[config.mk]
export PLATFORM = asap7
export DESIGN_NAME = down_timer
export DESIGN_NICKNAME = d
export VERILOG_FILES = /design/src/rtl/down_timer_pkg.sv /design/src/rtl/down_count_core.sv /design/src/rtl/down_timer.sv
export SDC_FILE = /design/constraint.sdc
export NUM_CORES = 1
export LEC_CHECK = 0
export BUFFER_PORTS_ARGS = -buffer_cell BUFx4_ASAP7_75t_R
export CORE_MARGIN = 2.5
export CORE_UTILIZATION = 45
export CORNER = WC
export DETAILED_ROUTE_END_ITERATION = 6
export PLACE_DENSITY_LB_ADDON = 0.1
export SKIP_LAST_GASP = 1
export SYNTH_ARGS = -nofsm -noshare
export SYNTH_HDL_FRONTEND = slang
export SYNTH_SLANG_ARGS = --single-unit
[constraint.sdc]
# times in ps, capacitances in fF
create_clock -name clk -period 550 [get_ports clk]
set_input_delay 165 -clock clk [delete_from_list [all_inputs] [get_ports clk]]
set_output_delay 165 -clock clk [all_outputs]
set_load 10 [all_outputs]
[src/rtl/down_timer_pkg.sv]
// Shared encodings for the timing-chain blocks: FSM state codes and run-mode constants.
package down_timer_pkg;

  localparam logic [1:0] ST_IDLE = 2'd0;
  localparam logic [1:0] ST_RUN  = 2'd1;
  localparam logic [1:0] ST_DONE = 2'd2;

  localparam logic MODE_ONESHOT  = 1'b0;
  localparam logic MODE_PERIODIC = 1'b1;

  typedef enum logic [1:0] {
    S_IDLE = ST_IDLE,
    S_RUN  = ST_RUN,
    S_DONE = ST_DONE
  } state_e;

  function automatic logic is_run(input state_e s);
    return s == S_RUN;
  endfunction

endpackage

[src/rtl/down_count_core.sv]
// WIDTH-bit down counter: synchronous load has priority over decrement, which saturates at zero.
module down_count_core #(
  parameter int unsigned WIDTH = 16
) (
  input  logic             clk,
  input  logic             reset,
  input  logic             load_en,
  input  logic [WIDTH-1:0] load_val,
  input  logic             dec_en,
  output logic [WIDTH-1:0] q,
  output logic             zero_c
);

  assign zero_c = (q == '0);

  always_ff @(posedge clk) begin
    if (reset) begin
      q <= '0;
    end else if (load_en) begin
      q <= load_val;
    end else if (dec_en && !zero_c) begin
      q <= q - WIDTH'(1);
    end
  end

endmodule

[src/rtl/down_timer.sv]
// Programmable down timer: one-shot or auto-reload periodic, one-cycle tc pulse at terminal count.
module down_timer
  import down_timer_pkg::*;
#(
  parameter int unsigned WIDTH = 16
) (
  input  logic             clk,
  input  logic             reset,
  input  logic             start,
  input  logic             stop,
  input  logic             en,
  input  logic             periodic,
  input  logic [WIDTH-1:0] load,
  output logic [WIDTH-1:0] Q,
  output logic             busy,
  output logic             done,
  output logic             tc
);

  state_e           state;
  logic [WIDTH-1:0] reload;
  logic             mode;
  logic             zero_c;
  logic             tick_c;
  logic             load_en_c;
  logic             dec_en_c;
  logic [WIDTH-1:0] load_val_c;

  // An enabled tick only counts when no command overrides it this cycle.
  assign tick_c     = is_run(state) && en && !start && !stop;
  assign load_en_c  = !stop && (start || (tick_c && zero_c && (mode == MODE_PERIODIC)));
  assign dec_en_c   = tick_c && !zero_c;
  assign load_val_c = start ? load : reload;

  down_count_core #(
    .WIDTH (WIDTH)
  ) u_core (
    .clk      (clk),
    .reset    (reset),
    .load_en  (load_en_c),
    .load_val (load_val_c),
    .dec_en   (dec_en_c),
    .q        (Q),
    .zero_c   (zero_c)
  );

  always_ff @(posedge clk) begin
    if (reset) begin
      state  <= S_IDLE;
      reload <= '0;
      mode   <= MODE_ONESHOT;
      tc     <= 1'b0;
    end else begin
      tc <= 1'b0;
      if (stop) begin
        state <= S_IDLE;
      end else if (start) begin
        reload <= load;
        mode   <= periodic;
        // A zero load terminates at once so periodic mode cannot pulse tc every cycle.
        if (load == '0) begin
          state <= S_DONE;
          tc    <= 1'b1;
        end else begin
          state <= S_RUN;
        end
      end else if (tick_c && zero_c) begin
        tc <= 1'b1;
        if (mode == MODE_ONESHOT) begin
          state <= S_DONE;
        end
      end
    end
  end

  assign busy = (state == S_RUN);
  assign done = (state == S_DONE);

endmodule

Yosys cells after proc, flatten, opt, wreduce, memory -nomap -nowiden
Cells that the tools add are included.
Widths: inputs -> output; s select.
{ "word_totals": {"reg_bits": 36, "n_memories": 0, "latch_bits": 0, "rom_bits": 0, "wordCells": 39, "mem_bits_rw": 0, "input_bits": 22} }
{ "op_classes": {"shift": 0, "n_reduce_logical": 19, "n_eq_ne": 3, "div_mod_pow": 0, "multipliers": 0, "mux": 10, "n_addsub": 1, "order_cmp": 0, "n_bitwise": 1} }
{ "op_table": {"columns": ["operator", "n"], "rows": [
  ["$mux 16", 3],
  ["$logic_not 16->1", 2],
  ["$sub 16x1->16 const B", 1],
  ["$logic_and 1x1->1", 8],
  ["$mux 2", 4],
  ["$reduce_and 2->1", 2],
  ["$reduce_bool 2->1", 2],
  ["$logic_not 1->1", 3],
  ["$mux 1", 3],
  ["$eq 2x1->1 const B", 1],
  ["$eq 2x2->1 const B", 1],
  ["$ne 2x2->1 const B", 1],
  ["$reduce_or 2->1", 1],
  ["$logic_or 1x1->1", 1],
  ["$not 1->1", 1]
]} }

Longest topological paths before layout
Gate-level depths: netlist of the first run.
{ "logic_depth": {"depth_word": 9, "ltp_mapped": 8, "depth_no_buf": 5} }

By module
Synthesis of the first run repeated with hierarchy kept, for this count alone.
{ "unflattened": {"hier_cells": 292, "area_unflattened_um2": 34.350} }
{ "by_module_without_submodules": {"columns": ["mod", "instances", "seq_area_each_um2", "area_per_inst_um2", "cells_each"], "rows": [
  ["down_count_core", 1, 4.666, 17.700, 149],
  ["down_timer", 1, 5.832, 16.650, 143]
]} }

Worst setup path after synthesis of the first run
Ideal clock, no wire load.
{ "synth_path": {"path_kind": "input to register", "startpoint": "input port start", "endpoint": "register u_core.q[8]", "path_buffers": 3, "required_time_ps": 522.7, "t_arrival_ps": 446.0, "setup_slack_ps": 76.7, "setup_time_ps": 27.3, "path_stages": 7, "cell_sequence": "BUFx6f -> OR5x1 -> BUFx6f -> OR2x6 -> OAI21x1 -> AO32x1 -> BUFx3"} }
{ "synth_between": {"elab_chain_len": 8, "elab_cells_between_ends": 12, "classes_between": "mux: 2; reduce/logical: 10"} }
{ "synth_lines": {"columns": ["element", "line", "source"], "rows": [
  ["from (decl)", "down_timer.sv:9", "input logic start,"],
  ["$logic_not 1->1", "down_timer.sv:30", "assign tick_c = is_run(state) && en && !start && !stop;"],
  ["$logic_and 1x1->1 (2 in series)", "down_timer.sv:30", null],
  ["$logic_and 1x1->1 (2 in series)", "down_timer.sv:31", "assign load_en_c = !stop && (start || (tick_c && zero_c && (mode == MODE_PERIODIC)));"],
  ["$logic_or 1x1->1", "down_timer.sv:31", null],
  ["$logic_and 1x1->1", "down_timer.sv:31", null],
  ["$mux 16 / $reduce_bool 2->1 (equally long branches)", null, null],
  ["to (signal assigned)", "down_count_core.sv:20", "q <= load_val;"],
  ["to (signal assigned)", "down_count_core.sv:22", "q <= q - WIDTH'(1);"],
  ["to (decl)", "down_count_core.sv:10", "output logic [WIDTH-1:0] q,"]
]} }
Several ways; a longest one is shown, not always the timed one.
A chain may end at the register's enable or synchronous reset.

Worst setup path in the final report of the first run
{ "layout_path": {"startpoint": "register u_core.q[2]", "endpoint": "register u_core.q[9]"} }
{ "layout_between": {"elab_chain_len": 6, "elab_cells_between_ends": 12, "classes_between": "add/sub: 1; mux: 2; reduce/logical: 9"} }
{ "layout_lines": {"columns": ["element"], "rows": [
  ["branches (longest 6 deep; another with $sub 16x1->16)"]
]} }
Several ways; the timed one is not identified. The select of a mux whose other input is x is not followed.

==> impl_metrics.sql, run 1 <==
INSERT INTO impl_metrics (metric_group, metric, value, unit) VALUES
('floorplan', 'core-area', '68.7', 'um^2'),
('yosys', 'syn_nets', '287', ''),
('global_route', 'grt_first_pass_wirelength', '1.11', 'mm'),
('global_route', 'gr-total-overflow', '0', ''),
('worst_hold_path', 'hold_path_end', 'u_core.q[0]', ''),
('floorplan', 'overall_die_width', '13.5', 'um'),
('floorplan', 'initial_utilization', '47.7', '%'),
('place', 'io_buffers', '40', ''),
('worst_setup_path', 'ff2ff_setup_slack', '76', 'ps'),
('worst_setup_path', 'start_kind', 'flip-flop', ''),
('route', 'drt.antenna.violating_nets', '0', ''),
('cts', 'post_cts_hold_buffer_count', '0', ''),
('yosys', 'syn-mean-instance-area', '0.124', 'um^2'),
('route', 'post_detailed_route_wirelength_per_cell', '2.05', 'um'),
('cts', 'path_clk_slew', '53', 'ps'),
('global_route', 'grt_pass1_vias', '2136', ''),
('cts', 'clock_sink_count', '36', ''),
('floorplan', 'ios', '41', ''),
('yosys', 'netlist_top_cells_area', 'DFFHQNx1_ASAP7_75t_R (32%), OA211x2_ASAP7_75t_R (8.5%), NAND2x1_ASAP7_75t_R (8.0%)', ''),
('cts', 'cts_max_path_buffers', '2', ''),
('pwr', 'vdd_drop_max', '0.00101', 'V'),
('route', 'm4WireLength', '76', 'um'),
('yosys', 'synthesis.instances', '265', ''),
('worst_setup_path', 'worst-r2r-cell-count', '6', ''),
('job', 'maxCapViolCount', '0', ''),
('sta', 'report.final.slew_viol_count', '0', ''),
('route', 'dr_wl_m3', '321', 'um'),
('sta', 'tightest_slew', '146', 'ps'),
('pwr', 'powerDensity', '3850', 'nW/um^2'),
('global_route', 'largest_net_degree_at_the_start_of_global_routing', '29', ''),
('cts', 'h-tree-depth', '2', ''),
('yosys', 'yosysUniqueCellTypes', '32', ''),
('floorplan', 'rows', '30', ''),
('sta', 'setup-violations-final', '0', ''),
('yosys', 'synth_largest_area_cell', 'DFFHQNx1_ASAP7_75t_R', ''),
('worst_setup_path', 'capture_instance_of_the_worst_register_to_register_path', 'u_core.q[9]', ''),
('cts', 'ctsRootBufferMaster', 'BUFx2_ASAP7_75t_R', ''),
('pwr', 'power.sequential.fraction', '47.7', '%'),
('outcome', 'status', 'finished, final reports clean', ''),
('yosys', 'postSynthRegisterBits', '36', ''),
('worst_setup_path', 'crit_arrival', '533', 'ps'),
('sta', 'clock.fmax', '2110', 'MHz'),
('worst_hold_path', 'worstHoldStart', 'reload[0]', ''),
('route', 'drcViolationCount', '0', ''),
('pwr', 'switching_share_of_power', '32.9', '%'),
('finish', 'drive_gt1_share', '36.4', '%'),
('yosys', 'post_synth_top_area_share', '32.0', '%'),
('yosys', 'synthesis.yosys.warnings', '1', ''),
('cts', 'tritoncts_clock_tree', 'built', ''),
('pwr', 'relative_contribution_of_combinational_cells_to_total_power', '29.8', '%'),
('route', 'drt_pass1_iterations', '4', ''),
('pwr', 'p_leak', '471', 'nW'),
('pwr', 'clkPwrFrac', '22.5', '%'),
('finish', 'final_nets', '312', ''),
('finish', 'n_antenna_cell', '0', ''),
('route', 'totalWireLength', '718', 'um'),
('pwr', 'post-layout-total-power', '144', 'uW'),
('yosys', 'synthesis.area', '32.8', 'um^2'),
('worst_setup_path', 'data_required_time_at_the_worst_endpoint', '609', 'ps'),
('worst_setup_path', 'crit_path_max_fanout', '11', ''),
('worst_setup_path', 'worst_r2r_startpoint', 'u_core.q[2]', ''),
('sta', 'layout_worst_path_cycle_share', '86.3', '%'),
('place', 'place_hpwl', '560', 'um'),
('sta', 'unrepaired_setup_endpoints_after_global_routing', 'false', ''),
('place', 'gp_congestion', '0.596', ''),
('sta', 'finalClockSkew', '7.37', 'ps'),
('cts', 'worst_skew_pair.late_latency', '79', 'ps'),
('worst_setup_path', 'setup.worst_path.class', 'reg -> reg', ''),
('worst_hold_path', 'whs_path_depth', '2', ''),
('yosys', 'async_reset_ff_share', '0', '%'),
('worst_setup_path', 'worstSetupEndpointType', 'flip-flop', '');
==> cell usage in the layout, fill, tap and decap left out, types with 2 or more instances in the layout <==
cell type / synthesis / layout
AND4x1_ASAP7_75t_R: 5 / 5
NOR2x1_ASAP7_75t_R: 16 / 16
BUFx6f_ASAP7_75t_R: 4 / 2
INVx1_ASAP7_75t_R: 25 / 25
NOR3x1_ASAP7_75t_R: 3 / 3
NAND3x1_ASAP7_75t_R: 2 / 2
OR5x1_ASAP7_75t_R: 4 / 4
AOI211x1_ASAP7_75t_R: 5 / 5
OA21x2_ASAP7_75t_R: 6 / 6
XNOR2x1_ASAP7_75t_R: 5 / 5
AO22x2_ASAP7_75t_R: 2 / 2
XNOR2x2_ASAP7_75t_R: 4 / 4
AO32x1_ASAP7_75t_R: 4 / 4
AND3x1_ASAP7_75t_R: 11 / 11
OA211x2_ASAP7_75t_R: 24 / 24
OAI21x1_ASAP7_75t_R: 6 / 6
AND2x2_ASAP7_75t_R: 7 / 7
DFFHQNx1_ASAP7_75t_R: 36 / 36
BUFx4_ASAP7_75t_R: 0 / 40
NAND2x1_ASAP7_75t_R: 30 / 30
OR4x1_ASAP7_75t_R: 8 / 8
AND5x1_ASAP7_75t_R: 3 / 3
OR3x1_ASAP7_75t_R: 5 / 5
AOI21x1_ASAP7_75t_R: 3 / 3
AO21x1_ASAP7_75t_R: 13 / 13
BUFx2_ASAP7_75t_R: 26 / 15
==> through the flow <==
step / instance area, um^2 / util (%) / worst slack [ps] / hold slack, ps / cells
2_1_floorplan: 32.8 / - / 76.7 / 104 / 265
3_3_place_gp: 36.8 / 53.6 / 36.6 / 114 / 343
3_5_place_dp: 36.8 / 53.6 / 32.8 / 113 / 343
4_1_cts: 37.5 / 54.5 / 78.2 / 107 / 351
5_1_grt: 37.5 / 54.5 / 62.7 / 110 / 351
6_report: 37.5 / 54.5 / 75.6 / 105 / 351
==> area by class of cell <==
| class | instances | area (um^2) |
|---|---|---|
| Timing Repair Buffer | 50 | 4.96 |
| Inverter | 25 | 1.09 |
| Tap cell | 60 | 1.75 |
| Fill cell | 377 | 31.2 |
| Multi-Input combinational cell | 172 | 18.5 |
| Sequential cell | 36 | 10.5 |
| Clock buffer | 8 | 0.627 |
==> power by group through the flow <==
stage / logic, mW / registers (mW) / clock network, mW
finish: 0.0429 / 0.0688 / 0.0324
global route: 0.0447 / 0.0691 / 0.0354
CTS: 0.0429 / 0.0688 / 0.0333
detailed placement: 0.0428 / 0.0713 / 0
global placement: 0.0429 / 0.0713 / 0
floorplan: 0.0353 / 0.0710 / 0
==> per-layer routing <==
layer | vias up | track usage [%] | part of all wire, %
M1 | 960 | - | -
M7 | - | 0 | 0
M6 | 0 | 0 | 0
M4 | 31 | 2.27 | 11
M3 | 150 | 8.48 | 45
M2 | 1270 | 11.1 | 40
M5 | 0 | 1.58 | 4.3
==> state kept, by name (all words and copies together), names as in the netlist <==
name	flops
state	2
u_core.q	16
tc	1
reload	16
mode	1
==> cell usage after synthesis (all sizes together), types with 5 or more instances <==
| library cell | count |
|---|---|
| AOI211 | 5 |
| AO21 | 13 |
| OAI21 | 6 |
| BUF | 32 |
| OA211 | 24 |
| OR4 | 8 |
| AND3 | 12 |
| AND2 | 7 |
| XNOR2 | 9 |
| NAND2 | 30 |
| INV | 25 |
| DFFHQN | 36 |
| OR3 | 5 |
| AND4 | 6 |
| OA21 | 6 |
| NOR2 | 16 |
==> how the worst max path moves through the flow <==
stage / startpoint / endpoint / slack [ps] / cells past startpoint
global placement: start / u_core.q[2] / 37 / 6
finish: u_core.q[2] / u_core.q[9] / 76 / 6
floorplan: start / u_core.q[8] / 77 / 7
detailed placement: start / u_core.q[2] / 33 / 6
CTS: state[1] / done / 78 / 3
global route: state[1] / done / 63 / 3
==> cells by family (layout without fill, tap and decap cells) <==
group                     after synthesis  in the layout  synth area share (%)
and+or+nand+nor                        98             98                  28.9
AOI/OAI and AO/OA                      65             65                  23.0
buffers and inverters                  57             83                  11.4
DFF                                    36             36                  32.0
xor gates and xnor gates                9              9                  4.63
==> critical path, cell delays in order, from the launching register on <==
cell and delay [ps]:
DFFHQNx1_ASAP7_75t_R 117, AND4x1_ASAP7_75t_R 73, AND4x2_ASAP7_75t_R 72, BUFx2_ASAP7_75t_R 63, OR2x6_ASAP7_75t_R 55, OA211x2_ASAP7_75t_R 39
OA21x2_ASAP7_75t_R 31
Note: power is estimated with default switching activity, not from simulation.
==> inputs of run 2 (changes only) <==
--- a/config.mk
+++ b/config.mk
@@ -7,7 +7,7 @@
 export LEC_CHECK = 0
 export BUFFER_PORTS_ARGS = -buffer_cell BUFx4_ASAP7_75t_R
 export CORE_MARGIN = 2.5
-export CORE_UTILIZATION = 45
+export CORE_UTILIZATION = 50
 export CORNER = WC
 export DETAILED_ROUTE_END_ITERATION = 6
 export PLACE_DENSITY_LB_ADDON = 0.1
==> run 2 against run 1 <==
Worst setup slack got worse by 0.97 ps. Clock power increased by 6.2%. Worst hold slack improved by 3.7 ps. Largest cell class unchanged. Sequential share of layout area increased by 0.21 points. Global-route usage increased by 0.32 points. Count of clock-buffer cells in the layout decreased by 1. Core utilization increased by 4.5 points.
==> impl_metrics.sql, run 2 (synthesized netlist as in run 1, its figures left out) <==
INSERT INTO impl_metrics (metric_group, metric, value, unit) VALUES
('outcome', 'status', 'finished, final reports clean', ''),
('cts', 'cts_resized', '0', ''),
('global_route', 'globalRouteTotalUtil', '5.11', '%'),
('worst_setup_path', 'data_required_time_at_the_worst_endpoint', '605', 'ps'),
('finish', 'post-route-util', '59.0', '%'),
('finish', 'most_common_cell_after_layout_fill_and_taps_aside', 'BUFx4_ASAP7_75t_R', ''),
('finish', 'area_growth', '13.4', '%'),
('pwr', 'relative_contribution_of_combinational_cells_to_total_power', '29.2', '%'),
('finish', 'fillers', '358', ''),
('route', 'drcViolationCount', '0', ''),
('worst_setup_path', 'cp_slowest_stage_delay', '117', 'ps'),
('floorplan', 'overall_die_width', '13.1', 'um'),
('pwr', 'p_leak', '468', 'nW'),
('pwr', 'intPower', '98.2', 'uW'),
('sta', 'unrepaired_setup_endpoints_after_global_routing', 'false', ''),
('sta', 'timing.final.hold_violations', '0', ''),
('cts', 'numCtsBuffers', '5', ''),
('sta', 'relSlewSlack', '36.1', '%'),
('worst_setup_path', 'critical_path.n_buffers_inverters', '1', ''),
('route', 'detailroute.via_count', '2401', ''),
('route', 'post_detailed_route_wirelength_per_cell', '2.06', 'um'),
('cts', 'cts_setup_buffers', '0', ''),
('place', 'gp_congestion', '0.576', ''),
('global_route', 'grt_first_pass_wirelength', '1.13', 'mm'),
('cts', 'path_clk_slew', '52', 'ps'),
('cts', 'clock_sink_count', '36', ''),
('cts', 'h-tree-depth', '2', ''),
('floorplan', 'core-area', '63.0', 'um^2'),
('sta', 'finalClockSkew', '9.32', 'ps'),
('route', 'post_drt_via_cell_ratio', '6.94', ''),
('sta', 'setup-violations-final', '0', ''),
('place', 'numPlacedInstances', '339', ''),
('floorplan', 'ios', '41', ''),
('global_route', 'gr-total-overflow', '0', ''),
('cts', 'tritoncts_clock_tree', 'built', ''),
('pwr', 'power.sequential.fraction', '47.3', '%'),
('finish', 'top_regs', 'reload x16, u_core.q x16, state x2', ''),
('floorplan', 'rows', '29', ''),
('route', 'drt.antenna.violating_nets', '0', ''),
('cts', 'worst_skew_pair.late_latency', '78', 'ps'),
('finish', 'final_nets', '310', ''),
('route', 'first_iter_violations', '94', ''),
('job', 'maxCapViolCount', '0', ''),
('place', 'place_hpwl', '549', 'um'),
('cts', 'ctsRootBufferMaster', 'BUFx2_ASAP7_75t_R', ''),
('worst_hold_path', 'holdCritPathClass', 'reg -> reg', ''),
('pwr', 'vdd_drop_max', '0.000953', 'V'),
('floorplan', 'die_h', '13.1', 'um'),
('worst_setup_path', 'start_kind', 'flip-flop', ''),
('worst_setup_path', 'crit_arrival', '530', 'ps'),
('finish', 'n_antenna_cell', '0', ''),
('worst_setup_path', 'crit_chain', 'AND4x1 > AND4x2 > BUFx2 > OR2x6 > OA211x2 > OA21x2', ''),
('route', 'totalWireLength', '714', 'um'),
('finish', 'final-instance-count-excl-fill', '346', ''),
('worst_setup_path', 'crit_path_max_fanout', '10', ''),
('sta', 'report.final.slew_viol_count', '0', ''),
('sta', 'setup_tns', '0', 'ps'),
('worst_setup_path', 'setup.worst_path.class', 'reg -> reg', ''),
('pwr', 'powerDensity', '3920', 'nW/um^2'),
('global_route', 'grt_pass1_vias', '2190', ''),
('cts', 'post_cts_hold_buffer_count', '0', ''),
('finish', 'mostFrequentLayoutCells', 'BUFx4_ASAP7_75t_R (40), DFFHQNx1_ASAP7_75t_R (36), NAND2x1_ASAP7_75t_R (30), INVx1_ASAP7_75t_R (25), OA211x2_ASAP7_75t_R (24)', ''),
('sta', 'timing.hold.ws', '109', 'ps'),
('sta', 'finalCriticalPeriod', '475', 'ps'),
('pwr', 'post-layout-total-power', '146', 'uW'),
('worst_setup_path', 'worst_path_max_delay_cell', 'DFFHQNx1_ASAP7_75t_R', ''),
('pwr', 'switching_share_of_power', '32.3', '%'),
('route', 'drt_pass1_iterations', '2', ''),
('pwr', 'clkPwrFrac', '23.6', '%'),
('worst_setup_path', 'timing.critical_path.max_delay_family', 'simple AND/OR/NAND/NOR gates', ''),
('place', 'io_buffers', '40', ''),
('sta', 'layout_worst_path_cycle_share', '86.4', '%'),
('sta', 'tightest_slew', '205', 'ps'),
('finish', 'drive_gt1_share', '35.8', '%'),
('global_route', 'largest_net_degree_at_the_start_of_global_routing', '33', ''),
('pwr', 'switching_power', '47.1', 'uW'),
('worst_setup_path', 'worstSetupEndpointType', 'flip-flop', ''),
('cts', 'cts_max_path_buffers', '2', ''),
('floorplan', 'initial_utilization', '52.0', '%'),
('sta', 'clock.fmax', '2100', 'MHz'),
('floorplan', 'floorplan.die_area', '172', 'um^2');
[run 2: metal layers]
layer	GRT usage, %	vias to the layer above	routed length [um]
M5	1.54	0	30
M4	2.69	26	81
M1	-	954	-
M7	0	-	0
M6	0	0	0
M2	12.1	1281	294
M3	8.78	140	308
[run 2: tightest hold or removal path: cells and delay by family, from the launching register on]
kind	cells	cell delay, ps
flip-flops	1	93
AND/OR/NAND/NOR	1	31
AO/OA/AOI/OAI	1	14
[run 2: area by class of cell]
cell class              count  area (um^2)  area share, %
clock buffers               7        0.642           1.73
inverters                  25         1.09           2.94
multi-input cells         172         18.5           49.8
flip-flops and latches     36         10.5           28.2
well taps                  58         1.69           4.55
repair buffers             48         4.72           12.7
[run 2: path summary, 6_finish.rpt]
kind / from / end / slack (ps) / cells past startpoint
worst max register to register: u_core.q[2] / u_core.q[9] / 75 / 6
worst min-delay path: u_core.q[6] / u_core.q[6] / 109 / 2
worst min register to register: u_core.q[6] / u_core.q[6] / 109 / 2
worst max-delay path: u_core.q[2] / u_core.q[9] / 75 / 6
[run 2: power by group through the flow]
stage                     Combinational, mW  Sequential, mW  Clock (mW)
after floorplan                      0.0353          0.0710           0
after global placement               0.0425          0.0714           0
after detailed placement             0.0424          0.0714           0
after CTS                            0.0426          0.0689      0.0348
after global routing                 0.0443          0.0692      0.0366
final                                0.0425          0.0689      0.0344
[run 2: metrics by stage]
stage,instance area [um^2],setup slack (ps)
global route,37.2,64.3
CTS,37.2,78.8
floorplan,32.8,76.7
global placement,36.5,26.6
detailed placement,36.5,23.8
finish,37.2,74.6
==> inputs of run 3 (changes only) <==
--- a/config.mk
+++ b/config.mk
@@ -11,6 +11,7 @@
 export CORNER = WC
 export DETAILED_ROUTE_END_ITERATION = 6
 export PLACE_DENSITY_LB_ADDON = 0.1
+export SETUP_SLACK_MARGIN = 5.0
 export SKIP_LAST_GASP = 1
 export SYNTH_ARGS = -nofsm -noshare
 export SYNTH_HDL_FRONTEND = slang
==> constraint.sdc (replaced) <==
# times in ps, capacitances in fF
create_clock -name clk -period 430 [get_ports clk]
set_input_delay 129 -clock clk [delete_from_list [all_inputs] [get_ports clk]]
set_output_delay 129 -clock clk [all_outputs]
set_load 10 [all_outputs]
==> run 3 against run 2 <==
Worst hold slack lost 3.1 ps. Highest routed layer unchanged. Core utilization up 6.0 points. Register-to-register slack worse by 62 ps. Worst setup slack lost 65 ps. Largest power group unchanged. Via count rose by 9.4%. Die area did not move. First-iteration DRC count decreased by 29%. Count of clock-buffer cells in the layout unchanged. Sequential cell count did not move.
==> impl_metrics.sql, run 3 (synthesized netlist as in run 1, its figures left out) <==
INSERT INTO impl_metrics (metric_group, metric, value, unit) VALUES
('route', 'post_drt_via_cell_ratio', '6.77', ''),
('pwr', 'p_leak', '549', 'nW'),
('finish', 'mostFrequentLayoutCells', 'BUFx2_ASAP7_75t_R (41), DFFHQNx1_ASAP7_75t_R (36), BUFx4_ASAP7_75t_R (31), NAND2x1_ASAP7_75t_R (30), OA211x2_ASAP7_75t_R (24)', ''),
('pwr', 'vdd_drop_max', '0.00160', 'V'),
('finish', 'area_growth', '25.0', '%'),
('cts', 'worst_skew_pair.late_latency', '79', 'ps'),
('route', 'detailroute.via_count', '2626', ''),
('sta', 'worst_case_setup_margin_in_the_final_layout', '9.98', 'ps'),
('sta', 'tightest_slew', '186', 'ps'),
('route', 'post_detailed_route_wirelength_per_cell', '1.94', 'um'),
('cts', 'path_clk_slew', '51', 'ps'),
('finish', 'post-route-cell-area', '41.0', 'um^2'),
('cts', 'clock_sink_count', '36', ''),
('floorplan', 'rows', '29', ''),
('cts', 'ctsRootBufferMaster', 'BUFx2_ASAP7_75t_R', ''),
('job', 'maxCapViolCount', '0', ''),
('worst_setup_path', 'crit_path_max_fanout', '3', ''),
('global_route', 'grt_pass1_vias', '2395', ''),
('floorplan', 'core-area', '63.0', 'um^2'),
('place', 'place_hpwl', '584', 'um'),
('route', 'drt.antenna.violating_nets', '0', ''),
('pwr', 'powerDensity', '4730', 'nW/um^2'),
('finish', 'top_regs', 'reload x16, u_core.q x16, state x2', ''),
('place', 'dpl_worst_slack', '-26.7', 'ps'),
('finish', 'multi_input_comb_area', '18.5', 'um^2'),
('worst_setup_path', 'setup.worst_path.class', 'reg -> out', ''),
('sta', 'setup_tns', '0', 'ps'),
('place', 'gp_congestion', '0.575', ''),
('finish', 'fillers', '380', ''),
('sta', 'layout_worst_path_cycle_share', '97.7', '%'),
('sta', 'relSlewSlack', '41.9', '%'),
('worst_hold_path', 'holdCritPathClass', 'in -> reg', ''),
('global_route', 'grt_first_pass_wirelength', '1.16', 'mm'),
('worst_setup_path', 'worstSetupEndpointType', 'output pin', ''),
('floorplan', 'floorplan.die_area', '172', 'um^2'),
('route', 'first_iter_violations', '67', ''),
('global_route', 'globalRouteTotalUtil', '5.26', '%'),
('sta', 'report.final.slew_viol_count', '0', ''),
('finish', 'n_antenna_cell', '0', ''),
('worst_setup_path', 'data_required_time_at_the_worst_endpoint', '301', 'ps'),
('cts', 'tritoncts_clock_tree', 'built', ''),
('floorplan', 'initial_utilization', '52.0', '%'),
('pwr', 'post-layout-total-power', '194', 'uW'),
('cts', 'h-tree-depth', '2', ''),
('finish', 'final-seq-area', '10.5', 'um^2'),
('place', 'io_buffers', '40', ''),
('sta', 'setup-violations-final', '0', ''),
('worst_setup_path', 'start_kind', 'flip-flop', ''),
('sta', 'timing.final.hold_violations', '0', ''),
('finish', 'drive_gt1_share', '44.8', '%'),
('route', 'drcViolationCount', '0', ''),
('floorplan', 'overall_die_width', '13.1', 'um'),
('route', 'drt_pass1_iterations', '2', ''),
('outcome', 'status', 'finished, final reports clean', ''),
('cts', 'cts_max_path_buffers', '2', ''),
('global_route', 'largest_net_degree_at_the_start_of_global_routing', '29', ''),
('cts', 'numCtsBuffers', '5', ''),
('finish', 'final_nets', '352', ''),
('floorplan', 'die_h', '13.1', 'um'),
('sta', 'finalCriticalPeriod', '420', 'ps'),
('finish', 'most_common_cell_after_layout_fill_and_taps_aside', 'BUFx2_ASAP7_75t_R', ''),
('floorplan', 'ios', '41', ''),
('global_route', 'gr-total-overflow', '0', ''),
('worst_setup_path', 'crit_arrival', '291', 'ps'),
('sta', 'finalClockSkew', '6.85', 'ps'),
('place', 'placed_standard_cell_area', '39.4', 'um^2'),
('route', 'totalWireLength', '753', 'um'),
('sta', 'clock.fmax', '2380', 'MHz'),
('sta', 'unrepaired_setup_endpoints_after_global_routing', 'true', '');
## run 3: cell types whose count changed in the layout (fill, tap and decap cells not counted), sizes merged
| cell | previous run | this run |
|---|---|---|
| BUF | 55 | 97 |
## run 3: final timing paths
path             start      endpoint  slack, ps  cells past startpoint
min reg2reg  reload[0]   u_core.q[0]        109                      2
max           state[1]          done         10                      4
max reg2reg   state[1]  u_core.q[12]         12                      7
min            load[8]     reload[8]        106                      2
## run 3: final cells by class
cell class | count | share of cell area, %
clock buffers | 7 | 1.57
well taps | 58 | 4.13
inverters | 25 | 2.74
flip-flops and latches | 36 | 25.6
repair buffers | 90 | 20.6
multi-input cells | 172 | 45.3
## run 3: layer usage
metal  routed length, um  global-route usage, %  up-vias
M1                     -                      -     1037
M2                   305                   12.2     1409
M3                   334                   9.44      152
M4                    82                   2.45       28
M5                    31                   1.68        0
M6                     0                      0        0
M7                     0                      0        -
## run 3: power by group
part / total [mW] / internal, mW / switching (mW)
Combinational: 0.0635 / 0.0291 / 0.0340
Clock: 0.0438 / 0.0187 / 0.0252
Sequential: 0.0864 / 0.0833 / 0.00300
Total: 0.194 / 0.131 / 0.0622
## run 3: critical path, cell delays in order, from the launching register on
cell                  delay [ps]
DFFHQNx1_ASAP7_75t_R          90
INVx1_ASAP7_75t_R             24
BUFx3_ASAP7_75t_R             32
AND2x2_ASAP7_75t_R            31
BUFx6f_ASAP7_75t_R            33
## run 3: what timing repair did
action / CTS / global route
pin swaps: 0 / 3
endpoints found under the setup margin: 4 / 19
endpoints found under the hold margin: 0 / 0
hold buffers: 0 / 0
gates cloned: 0 / 1
setup buffers: 2 / 3
gates resized for setup: 6 / 18
## run 3: metrics by stage
stage / std cells / hold slack [ps] / utilization [%]
2_1_floorplan: 265 / 104 / -
3_3_place_gp: 375 / 115 / 62.6
3_5_place_dp: 375 / 117 / 62.6
4_1_cts: 384 / 104 / 64.0
5_1_grt: 388 / 99.4 / 65.0
6_report: 388 / 106 / 65.0
